File: config.mk
export PLATFORM = asap7
export DESIGN_NAME = multi_digit_counter_7seg
export DESIGN_NICKNAME = d
export VERILOG_FILES = /design/src/rtl/seg7_pkg.sv /design/src/rtl/seg7_decode.sv /design/src/rtl/multi_digit_counter_7seg.sv
export SDC_FILE = /design/constraint.sdc
export NUM_CORES = 1
export LEC_CHECK = 0
export ABC_AREA = 1
export BUFFER_PORTS_ARGS = -buffer_cell BUFx2_ASAP7_75t_R
export CAP_MARGIN = 20
export CELL_PAD_IN_SITES_DETAIL_PLACEMENT = 1
export CELL_PAD_IN_SITES_GLOBAL_PLACEMENT = 2
export CORE_ASPECT_RATIO = 2
export CORE_UTILIZATION = 31
export CORNER = BC
export DETAILED_ROUTE_END_ITERATION = 6
export PLACE_DENSITY_LB_ADDON = 0.15
export REMOVE_ABC_BUFFERS = 1
export SYNTH_ARGS = -nofsm -noshare
export SYNTH_HDL_FRONTEND = slang
export SYNTH_SLANG_ARGS = --single-unit
File: constraint.sdc
# times in ps, capacitances in fF
create_clock -name clk -period 190 [get_ports clk]
set_input_delay 9.5 -clock clk [delete_from_list [all_inputs] [get_ports clk]]
set_output_delay 9.5 -clock clk [all_outputs]
set_load 10 [all_outputs]
File: src/rtl/seg7_pkg.sv
// seg7_pkg: shared constants for the DE1 7-segment display blocks.
//   SEG_BLANK        all segments off (active-low)
//   SEG_TABLE[v]     active-low {g,f,e,d,c,b,a} pattern for hex digit v
//   DEC_MAX/HEX_MAX  largest digit value in BCD / hex counting
//   digit_max()      active per-digit maximum for the selected mode
package seg7_pkg;

  localparam logic [6:0] SEG_BLANK = 7'b1111111;

  localparam logic [3:0] DEC_MAX = 4'd9;
  localparam logic [3:0] HEX_MAX = 4'hF;

  // Entry 15 first so that SEG_TABLE[v] selects the pattern for value v.
  localparam logic [15:0][6:0] SEG_TABLE = {
    7'b0001110,  // F
    7'b0000110,  // E
    7'b0100001,  // d
    7'b1000110,  // C
    7'b0000011,  // b
    7'b0001000,  // A
    7'b0010000,  // 9
    7'b0000000,  // 8
    7'b1111000,  // 7
    7'b0000010,  // 6
    7'b0010010,  // 5
    7'b0011001,  // 4
    7'b0110000,  // 3
    7'b0100100,  // 2
    7'b1111001,  // 1
    7'b1000000   // 0
  };

  function automatic logic [3:0] digit_max(input logic dec_mode);
    return dec_mode ? DEC_MAX : HEX_MAX;
  endfunction

endpackage

File: src/rtl/seg7_decode.sv
// seg7_decode: one 4-bit digit to active-low 7-segment pattern.
//   value  in  4  digit value 0..F
//   blank  in  1  1 = all segments off
//   seg    out 7  active-low {g,f,e,d,c,b,a}
module seg7_decode
  import seg7_pkg::*;
(
  input  logic [3:0] value,
  input  logic       blank,
  output logic [6:0] seg
);

  always_comb begin
    seg = blank ? SEG_BLANK : SEG_TABLE[value];
  end

endmodule

File: src/rtl/multi_digit_counter_7seg.sv
// multi_digit_counter_7seg: multi-digit up/down counter, hex or BCD per digit, with a
// 7-segment decoder per digit and optional leading-zero blanking.
//   clk       in   1          clock, rising edge
//   rst       in   1          asynchronous active-high reset
//   en        in   1          count enable
//   up        in   1          1 = up, 0 = down
//   dec_mode  in   1          1 = BCD digits (0..9), 0 = hex digits (0..F)
//   load      in   1          synchronous load of load_val (wins over en)
//   load_val  in   4*DIGITS   load value, digit i = load_val[4i+3:4i]
//   blank_lz  in   1          blank leading zero digits (digit 0 never blanked)
//   count     out  4*DIGITS   registered count
//   tc        out  1          registered one-cycle pulse after a full-counter wrap
//   hex       out  7*DIGITS   active-low segments, digit i = hex[7i+6:7i]
module multi_digit_counter_7seg
  import seg7_pkg::*;
#(
  parameter int unsigned DIGITS = 4
) (
  input  logic                  clk,
  input  logic                  rst,
  input  logic                  en,
  input  logic                  up,
  input  logic                  dec_mode,
  input  logic                  load,
  input  logic [4*DIGITS-1:0]   load_val,
  input  logic                  blank_lz,
  output logic [4*DIGITS-1:0]   count,
  output logic                  tc,
  output logic [7*DIGITS-1:0]   hex
);

  logic [4*DIGITS-1:0] count_q, count_d;
  logic                tc_q, tc_d;

  logic [DIGITS-1:0]   at_max;
  logic [DIGITS-1:0]   at_zero;
  logic [DIGITS-1:0]   step;
  logic [DIGITS-1:0]   digit_blank;
  logic                chain;
  logic                wrap;
  logic                zero_run;
  logic [3:0]          max_val;

  assign max_val = digit_max(dec_mode);

  // In BCD mode an out-of-range digit (A..F) behaves as MAX on the way up.
  always_comb begin
    at_max  = '0;
    at_zero = '0;
    for (int i = 0; i < int'(DIGITS); i++) begin
      at_max[i]  = dec_mode ? (count_q[4*i +: 4] >= DEC_MAX) : (count_q[4*i +: 4] == HEX_MAX);
      at_zero[i] = (count_q[4*i +: 4] == 4'd0);
    end
  end

  // Prefix AND: digit i steps when every lower digit is at MAX (up) or 0 (down).
  // The chain surviving past the top digit means the whole counter wraps.
  always_comb begin
    chain = 1'b1;
    step  = '0;
    for (int i = 0; i < int'(DIGITS); i++) begin
      step[i] = chain;
      chain   = chain & (up ? at_max[i] : at_zero[i]);
    end
    wrap = chain;
  end

  always_comb begin
    count_d = count_q;
    tc_d    = 1'b0;
    if (load) begin
      for (int i = 0; i < int'(DIGITS); i++) begin
        count_d[4*i +: 4] = (dec_mode && (load_val[4*i +: 4] > DEC_MAX)) ? DEC_MAX
                                                                          : load_val[4*i +: 4];
      end
    end else if (en) begin
      tc_d = wrap;
      for (int i = 0; i < int'(DIGITS); i++) begin
        if (step[i]) begin
          if (up) begin
            count_d[4*i +: 4] = at_max[i] ? 4'd0 : count_q[4*i +: 4] + 4'd1;
          end else if (at_zero[i]) begin
            count_d[4*i +: 4] = max_val;
          end else if (dec_mode && (count_q[4*i +: 4] > DEC_MAX)) begin
            // Out-of-range BCD digit drops straight to 9; not a borrow.
            count_d[4*i +: 4] = DEC_MAX;
          end else begin
            count_d[4*i +: 4] = count_q[4*i +: 4] - 4'd1;
          end
        end
      end
    end
  end

  always_ff @(posedge clk or posedge rst) begin
    if (rst) begin
      count_q <= '0;
      tc_q    <= 1'b0;
    end else begin
      count_q <= count_d;
      tc_q    <= tc_d;
    end
  end

  assign count = count_q;
  assign tc    = tc_q;

  // Walk from the top digit down; a digit is a leading zero while all digits above are zero.
  always_comb begin
    digit_blank = '0;
    zero_run    = 1'b1;
    for (int i = int'(DIGITS) - 1; i >= 0; i--) begin
      zero_run       = zero_run & at_zero[i];
      digit_blank[i] = blank_lz && (i > 0) && zero_run;
    end
  end

  for (genvar g = 0; g < int'(DIGITS); g++) begin : g_digit
    seg7_decode u_decode (
      .value (count_q[4*g +: 4]),
      .blank (digit_blank[g]),
      .seg   (hex[7*g +: 7])
    );
  end

endmodule

==> results_dict.tcl, run 1 <==
set metrics [dict create \
    totalWireLength_mm 1.35 \
    setup_viol 41 \
    path_cells "BUFx3, XNOR2x2, OR3x1, AO32x1, BUFx6f" \
    synth_cells 396 \
    fill_cells 1033 \
    cts.sinks 17 \
    diodes 0 \
    max_cap_violations 0 \
    slowest_stage "DFFASRHQNx1" \
    critPathTopFamily "flip-flops" \
    post_dp_cell_area_um2 57.1 \
    ys_types 38 \
    period_minus_slack_ps 222 \
    cp-start-kind "flop" \
    timing.final.ws_setup_ps -32.2 \
    synth_area_leader_cell "DFFASRHQNx1" \
    ioPinCount 68 \
    dieArea_um2 195 \
    crit_type "flop to output port" \
    floorplan.initialDensity 0.318 \
    worstSetupEndpointType "output port" \
    worstPathArrival_ps 213 \
    wl_m2_um 428 \
    cts-root-buf "BUFx4" \
    antenna_left 0 \
    seq_area_um2 6.44 \
    avgSynthCellArea_um2 0.110 \
    port_buffers 67 \
    dieWidth_um 10.4 \
    critPathBufInv 2 \
    nets 610 \
    hold_viol 0 \
    multi_input_area_um2 34.2 \
    syn_area_um2 43.6 \
    reg2reg_from "count[9]" \
    hold_path_class "input port to flop" \
    drive_gt1_frac 0.531 \
    slowest_delay_ps 57 \
    violations "negative setup slack" \
    ir_drop_mv 16.3 \
    skew_ps 1.96 \
    worst_pin_slew_ps 115 \
    finalMaxSlewViolations 0 \
    stdcell_count 708 \
    clk_pin_slew_ps 17 \
    vias_per_cell 5.77 \
    grt_pass1_vias 4342 \
    synth_ff_type "DFFASRHQNx1" \
    fin_crit_sh 1.17 \
    num_rows 61 \
    grt_max_degree 18 \
    drtIter0Drc 71 \
    wl_m3_um 827 \
    clockBufferDepth 2 \
    wl_per_cell_um 1.90 \
    critPathLaunch "count[9]" \
    cp_max_fo 3 \
    postLayoutCellArea_um2 67.9 \
    dp_hpwl_mm 1.10 \
    num_vias 4082 \
    core-area_um2 137 \
    synthArstFlopShare 1.00 \
    tritoncts "built" \
    ys_ff_latch 17 \
    max_slew_margin 0.642 \
    track_usage 0.0864 \
    min_from "load_val[1]" \
    die_y_um 18.8 \
    status "complete, but fails checks" \
    dp_cells 650 \
    final_cell_mix "BUFx3 (85), BUFx6f (58), BUFx2 (50), NAND2x1 (44), AO21x1 (38)" \
    gp_congestion 0.571 \
    layout_commonest_cell "BUFx3" \
    seq_area_frac_synth 0.148 \
    drc 0 \
    clk_latency_ps 39 \
    synth_top_area_share 0.148 \
    pre_cts_slack_ps -9.13 \
    utilization 0.496 \
    synth_area_leaders "DFFASRHQNx1 (15%), NAND2x1 (11%), OAI21x1 (8.8%)" \
    cts_max_level 1 \
    syn_to_final_growth_pct 55.8 \
    yosys_warnings 1 \
    fmaxAchievable_ghz 4.50 \
    power.density_mw_per_mm2 34000 \
    cp.required_ps 181 \
    rsz0062_at_grt "true" \
    drt_pass1_iterations 3 \
    numCtsBuffers 3 \
    power_leakage_uw 0.0443 \
    grt_overflow 0 \
    wl_m4_um 46 \
    grt_pass1_wl_mm 2.13 \
]
-- registers in the layout, indices dropped and copies added, names as in the netlist --
register	count
count	16
tc	1
-- Yosys cell counts (7+ instances only) --
library cell / number
AND3x1: 10
INVx1: 38
AO21x1: 38
NAND2x2: 8
AOI21x1: 30
DFFASRHQNx1: 17
OAI21x1: 33
XOR2x2: 7
AND2x2: 18
BUFx3: 10
NOR2x1: 41
OA21x2: 17
NAND2x1: 55
-- cell type report --
class / count / share of cell area
multi-input combinational: 305 / 0.504
timing repair buffer: 195 / 0.291
sequential: 17 / 0.0949
tap: 122 / 0.0524
inverter: 48 / 0.0389
tie: 17 / 0.0109
clock buffer: 4 / 0.00794
-- metrics by stage --
| step | power, uW | TNS (ps) | hold slack (ps) |
|---|---|---|---|
| detailed placement | 1800 | -124 | 32.6 |
| CTS | 2240 | -801 | 0.0190 |
| global route | 2370 | -1053 | 1.53 |
| floorplan | 1390 | -1261 | 10.5 |
| finish | 2310 | -804 | 0.855 |
| global placement | 1800 | -63.7 | 31.9 |
-- metal layers --
layer,track usage,part of all wire
M2,0.145,0.32
M3,0.227,0.61
M4,0.0133,0.034
M5,0.0241,0.033
M6,0,0
M7,0,0
-- cell families (layout without fill, tap and decap cells) --
group           Yosys count  count (layout)  share of synthesized area
simple gates            161             161                      0.371
compound gates          136             136                      0.338
buf+inv                  73             247                      0.113
xor+xnor                  8               8                     0.0294
other cells               1              17                    0.00100
flops                    17              17                      0.148
-- worst paths after layout --
kind / to / slack [ps] / depth (start not counted)
setup / recovery: hex[17] / -32 / 5
hold / removal: count[1] / 0.9 / 4
setup reg to reg: count[11] / -24 / 11
hold reg to reg: count[8] / 54 / 2
max in group asynchronous: count[7] / 163 / 3
min in group asynchronous: count[2] / 5 / 3
-- worst min-delay path: cells and delay by family --
family                 cells  cell delay (ps)
AO/OA/AOI/OAI              2               23
AND/OR/NAND/NOR            1                8
buffers and inverters      1               12
-- repair_timing --
action                                 in CTS  in global routing
resized for setup                         128                 36
pin swaps                                  42                 26
setup endpoints to repair                  44                 45
hold buffers                               12                  0
endpoints found under the hold margin      28                  0
setup buffers                              33                 12
-- report_power, final --
| group | leakage (uW) | internal, uW | total [uW] | switching, uW |
|---|---|---|---|---|
| clock | 0.000457 | 73.2 | 121 | 47.6 |
| sequential | 0.00199 | 154 | 186 | 32.5 |
| combinational | 0.0418 | 886 | 2000 | 1110 |
| total | 0.0443 | 1110 | 2310 | 1190 |
(Power assumes the default switching activity.)
==> run 2, diff against run 1 <==
--- a/config.mk
+++ b/config.mk
@@ -14,7 +14,7 @@
 export CORE_UTILIZATION = 31
 export CORNER = BC
 export DETAILED_ROUTE_END_ITERATION = 6
-export PLACE_DENSITY_LB_ADDON = 0.15
+export PLACE_DENSITY_LB_ADDON = 0.1
 export REMOVE_ABC_BUFFERS = 1
 export SYNTH_ARGS = -nofsm -noshare
 export SYNTH_HDL_FRONTEND = slang
==> results_dict.tcl, run 2 (same netlist as run 1, synthesis figures left out) <==
set metrics [dict create \
    dp_hpwl_mm 1.09 \
    floorplan.initialDensity 0.318 \
    power_leakage_uw 0.0441 \
    drc 0 \
    largest_reg_flops 16 \
    seqPwrFrac 0.082 \
    core-area_um2 137 \
    fill_cells 1049 \
    ir_drop_mv 12.6 \
    hold_viol 0 \
    timing.final.ws_setup_ps -32.5 \
    finalMaxSlewViolations 0 \
    worstPathArrival_ps 213 \
    seq_area_um2 6.44 \
    die_y_um 18.8 \
    hold_slack_ps 2.49 \
    num_vias 4129 \
    nets 615 \
    drive_gt1_frac 0.540 \
    worst_pin_slew_ps 124 \
    dieWidth_um 10.4 \
    drt_pass1_iterations 4 \
    r2r-end "count[6]" \
    period_minus_slack_ps 223 \
    rsz0062_at_grt "true" \
    multi_input_area_um2 34.2 \
    dr.max_layer_used "M5" \
    swShare 0.525 \
    utilization 0.497 \
    clk_pin_slew_ps 16 \
    slowest_stage "DFFASRHQNx1" \
    status "complete, but fails checks" \
    power.density_mw_per_mm2 33400 \
    skew_ps 2.13 \
    grt_overflow 0 \
    reg2reg_from "count[1]" \
    wl_per_cell_um 1.92 \
    p_comb_frac 0.878 \
    slowest_delay_ps 47 \
    cts.sinks 17 \
    hold_end "count[0]" \
    vias_per_cell 5.79 \
    min_from "en" \
    hold_path_depth 4 \
    setup_tns_ps -882 \
    dieArea_um2 195 \
    grt_max_degree 18 \
    grt_pass1_vias 4343 \
    internal_power_uw 1080 \
    wl_m3_um 852 \
    ioPinCount 68 \
    port_buffers 67 \
    fin_crit_sh 1.17 \
    setup_viol 45 \
    cpMostUsedCell "BUFx6f" \
    clockBufferDepth 2 \
    path_cells "BUFx3, BUFx6f, XNOR2x2, OR3x1, AO32x1, BUFx6f" \
    reg2regPathDepth 11 \
    pwr-share-clk 0.041 \
    crit_type "flop to output port" \
    p_switching_uw 1190 \
    numCtsBuffers 3 \
    diodes 0 \
    hold_path_class "input port to flop" \
    drtIter0Drc 54 \
    totalWireLength_mm 1.37 \
    r2r_setup_slack_ps -23 \
    cp-start-kind "flop" \
    wl_m4_um 51 \
    cp.required_ps 181 \
    worstSetupEndpointType "output port" \
    max_cap_violations 0 \
    track_usage 0.0881 \
    cts_max_level 1 \
    clk_latency_ps 40 \
    cp_max_fo 5 \
    num_rows 61 \
    violations "negative setup slack" \
    wl_m2_um 425 \
    tritoncts "built" \
    final_cell_mix "BUFx3 (90), BUFx6f (56), BUFx2 (52), NAND2x1 (43), AO21x1 (37)" \
    gp_congestion 0.553 \
    cts-root-buf "BUFx4" \
    layout_commonest_cell "BUFx3" \
    grt_pass1_wl_mm 2.17 \
    fmaxAchievable_ghz 4.49 \
    syn_to_final_growth_pct 56.2 \
    max_slew_margin 0.612 \
    antenna_left 0 \
]
## run 2: cell count changes in the layout (fill, tap and decap cells not counted), moves of 2 or more
cell,before,now
BUFx3,85,90
AND2x2,13,16
AND2x4,7,4
BUFx2,50,52
BUFx6f,58,56
INVx4,5,7
## run 2: per-layer routing
layer  global-route usage  up-vias
M2                  0.146     2291
M4                 0.0109       35
M6                      0        0
M3                  0.237      126
M7                      0        -
M5                 0.0215        0
M1                      -     1677
## run 2: how the worst max path moves through the flow
stage | start | endpoint
finish | count[9] | hex[17]
global route | count[13] | hex[8]
CTS | count[13] | hex[8]
detailed placement | count[1] | count[7]
global placement | count[1] | count[7]
floorplan | count[3] | count[8]
## run 2: area by class of cell
cell class | instances | share of cell area
clock buffer | 4 | 0.00557
inverter | 48 | 0.0394
multi-input combinational | 305 | 0.502
tap | 122 | 0.0522
timing repair buffer | 200 | 0.295
tie | 17 | 0.0109
sequential | 17 | 0.0946
## run 2: timing repair
action / CTS / global route
gates resized for setup: 140 / 20
setup buffers: 41 / 13
cloned: 0 / 0
setup endpoints to repair: 42 / 47
hold buffers: 13 / 0
endpoints found under the hold margin: 29 / 0
pin swaps: 48 / 31
## run 2: power by group through the flow
stage | registers, uW | logic [uW] | clock network [uW]
after CTS | 185 | 1960 | 95.6
after global routing | 187 | 2060 | 98.3
after floorplan | 247 | 1140 | 0
final | 185 | 2000 | 92.4
after global placement | 199 | 1610 | 0
after detailed placement | 199 | 1610 | 0
## run 2: metrics by stage
stage | area (um2) | std cells | power (uW) | worst slack (ps)
6_report | 68.1 | 713 | 2270 | -32.5
5_1_grt | 68.1 | 713 | 2340 | -38.1
4_1_cts | 66.7 | 705 | 2240 | -33.7
3_5_place_dp | 57.2 | 647 | 1810 | -12.4
3_3_place_gp | 57.2 | 647 | 1810 | -10.2
2_1_floorplan | 41.8 | 387 | 1390 | -57.2
## run 2: critical path, delay by kind of cell, from the launching register on
kind,cells,cell delay (ps)
and+or+nand+nor,1,22
DFF,1,47
buffers and inverters,3,50
xor gates and xnor gates,1,27
AOI/OAI and AO/OA,1,25
==> run 3, diff against run 2 <==
--- a/config.mk
+++ b/config.mk
@@ -11,10 +11,12 @@
 export CELL_PAD_IN_SITES_DETAIL_PLACEMENT = 1
 export CELL_PAD_IN_SITES_GLOBAL_PLACEMENT = 2
 export CORE_ASPECT_RATIO = 2
+export CORE_MARGIN = 2
 export CORE_UTILIZATION = 31
 export CORNER = BC
+export CTS_BUF_LIST = BUFx16f_ASAP7_75t_R
 export DETAILED_ROUTE_END_ITERATION = 6
-export PLACE_DENSITY_LB_ADDON = 0.1
+export PLACE_DENSITY = 0.79
 export REMOVE_ABC_BUFFERS = 1
 export SYNTH_ARGS = -nofsm -noshare
 export SYNTH_HDL_FRONTEND = slang
==> results_dict.tcl, run 3 (same netlist as run 1, synthesis figures left out) <==
set metrics [dict create \
    num_rows 61 \
    power_leakage_uw 0.0424 \
    power.density_mw_per_mm2 35500 \
    diodes 0 \
    track_usage 0.0633 \
    r2r-end "count[10]" \
    hold_path_class "input port to flop" \
    ioPinCount 68 \
    syn_to_final_growth_pct 51.3 \
    crit_type "flop to output port" \
    gp_congestion 0.577 \
    dieArea_um2 257 \
    cts_hold_buf 0 \
    r2r_setup_slack_ps -9 \
    dp_cells 645 \
    clockBufferDepth 2 \
    setup_viol 34 \
    fin_crit_sh 1.08 \
    cp.required_ps 181 \
    status "complete, but fails checks" \
    wl_m2_um 404 \
    antenna_left 0 \
    max_slew_margin 0.653 \
    final_cell_mix "BUFx3 (82), BUFx6f (49), NAND2x1 (44), BUFx2 (39), AO21x1 (38)" \
    grt_max_degree 18 \
    worst_pin_slew_ps 111 \
    dp_hpwl_mm 1.16 \
    cts.sinks 17 \
    cts_max_level 1 \
    postLayoutCellArea_um2 66.0 \
    hold_viol 0 \
    hold_slack_ps 2.71 \
    die_y_um 20.8 \
    nets 589 \
    num_vias 3943 \
    reg2regPathDepth 9 \
    grt_overflow 0 \
    layout_commonest_cell "BUFx3" \
    crit_path_end "hex[11]" \
    finalMaxSlewViolations 0 \
    dieWidth_um 12.4 \
    cp-start-kind "flop" \
    worstPathArrival_ps 197 \
    core-area_um2 137 \
    skew_ps 1.30 \
    critPathLaunch "count[12]" \
    setup_tns_ps -284 \
    port_buffers 67 \
    grt_pass1_wl_mm 2.11 \
    period_minus_slack_ps 206 \
    wl_m3_um 873 \
    clk_latency_ps 28 \
    drtIter0Drc 26 \
    clk_pin_slew_ps 7 \
    floorplan.initialDensity 0.318 \
    drt_pass1_iterations 3 \
    numCtsBuffers 3 \
    cp_max_fo 6 \
    timing.final.ws_setup_ps -16.1 \
    rsz0062_at_grt "true" \
    wl_m4_um 55 \
    tritoncts "built" \
    wl_per_cell_um 2.01 \
    drc 0 \
    post_dp_cell_area_um2 56.8 \
    stdcell_count 687 \
    worstSetupEndpointType "output port" \
    totalWireLength_mm 1.38 \
    grt_pass1_vias 4182 \
    ir_drop_mv 13.8 \
    violations "negative setup slack" \
    reg2reg_from "count[0]" \
    cts-root-buf "BUFx16f" \
    drive_gt1_frac 0.510 \
    fmaxAchievable_ghz 4.85 \
    largest_reg_flops 16 \
    vias_per_cell 5.74 \
    max_cap_violations 0 \
]
## run 3: changes by cell type in the layout (fill, tap and decap cells not counted), moves of 3 or more
cell	delta
BUFx4	-3
BUFx2	-13
INVx2	+3
BUFx6f	-7
NOR2x2	-4
BUFx16f	+3
BUFx3	-8
NOR2x1	+4
## run 3: layout make-up
| cell class | count | area (um2) |
|---|---|---|
| multi-input combinational | 305 | 33.8 |
| clock inverter | 1 | 0.0583 |
| inverter | 48 | 2.65 |
| clock buffer | 3 | 0.962 |
| tie | 17 | 0.744 |
| sequential | 17 | 6.44 |
| timing repair buffer | 174 | 17.8 |
| tap | 122 | 3.56 |
| fill | 1020 | 71.0 |
## run 3: power breakdown
| part | leakage (uW) | internal (uW) | switching (uW) |
|---|---|---|---|
| clock network | 0.00101 | 146 | 58.9 |
| registers | 0.00199 | 155 | 30.0 |
| logic | 0.0394 | 842 | 1110 |
## run 3: repair_timing
item / 4_1_cts / 5_1_grt
resized for setup: 120 / 27
setup buffers: 21 / 20
pin swaps: 47 / 40
endpoints found under the setup margin: 41 / 42
## run 3: worst max-delay path, stage by stage (launching register included)
cell         delay [ps]
DFFASRHQNx1          48
NAND2x2              18
NOR3x2               12
AND2x4               17
NAND2x2              14
INVx3                10
AO32x1               26
BUFx6f               17
## run 3: per-layer routing
layer	vias up	part of all wire	track usage
M1	1623	-	-
M2	2178	0.29	0.0965
M3	100	0.63	0.173
M4	42	0.040	0.0114
M5	0	0.033	0.0151
M6	0	0	0
M7	-	0	0
## run 3: how the worst min path moves through the flow
stage,from,endpoint,slack (ps),cells after the start
5_1_grt,en,count[0],3,3
3_5_place_dp,en,count[0],31,3
6_report,en,count[0],3,3
2_1_floorplan,load,count[13],10,2
4_1_cts,en,count[0],1,3
3_3_place_gp,en,count[0],31,3
## run 3: through the flow
step	total power (uW)	utilization	setup slack, ps
2_1_floorplan	1390	-	-57.2
6_report	2340	0.482	-16.1
5_1_grt	2410	0.482	-22.9
3_5_place_dp	1800	0.414	-15.9
3_3_place_gp	1790	0.414	-10.0
4_1_cts	2270	0.462	-20.2
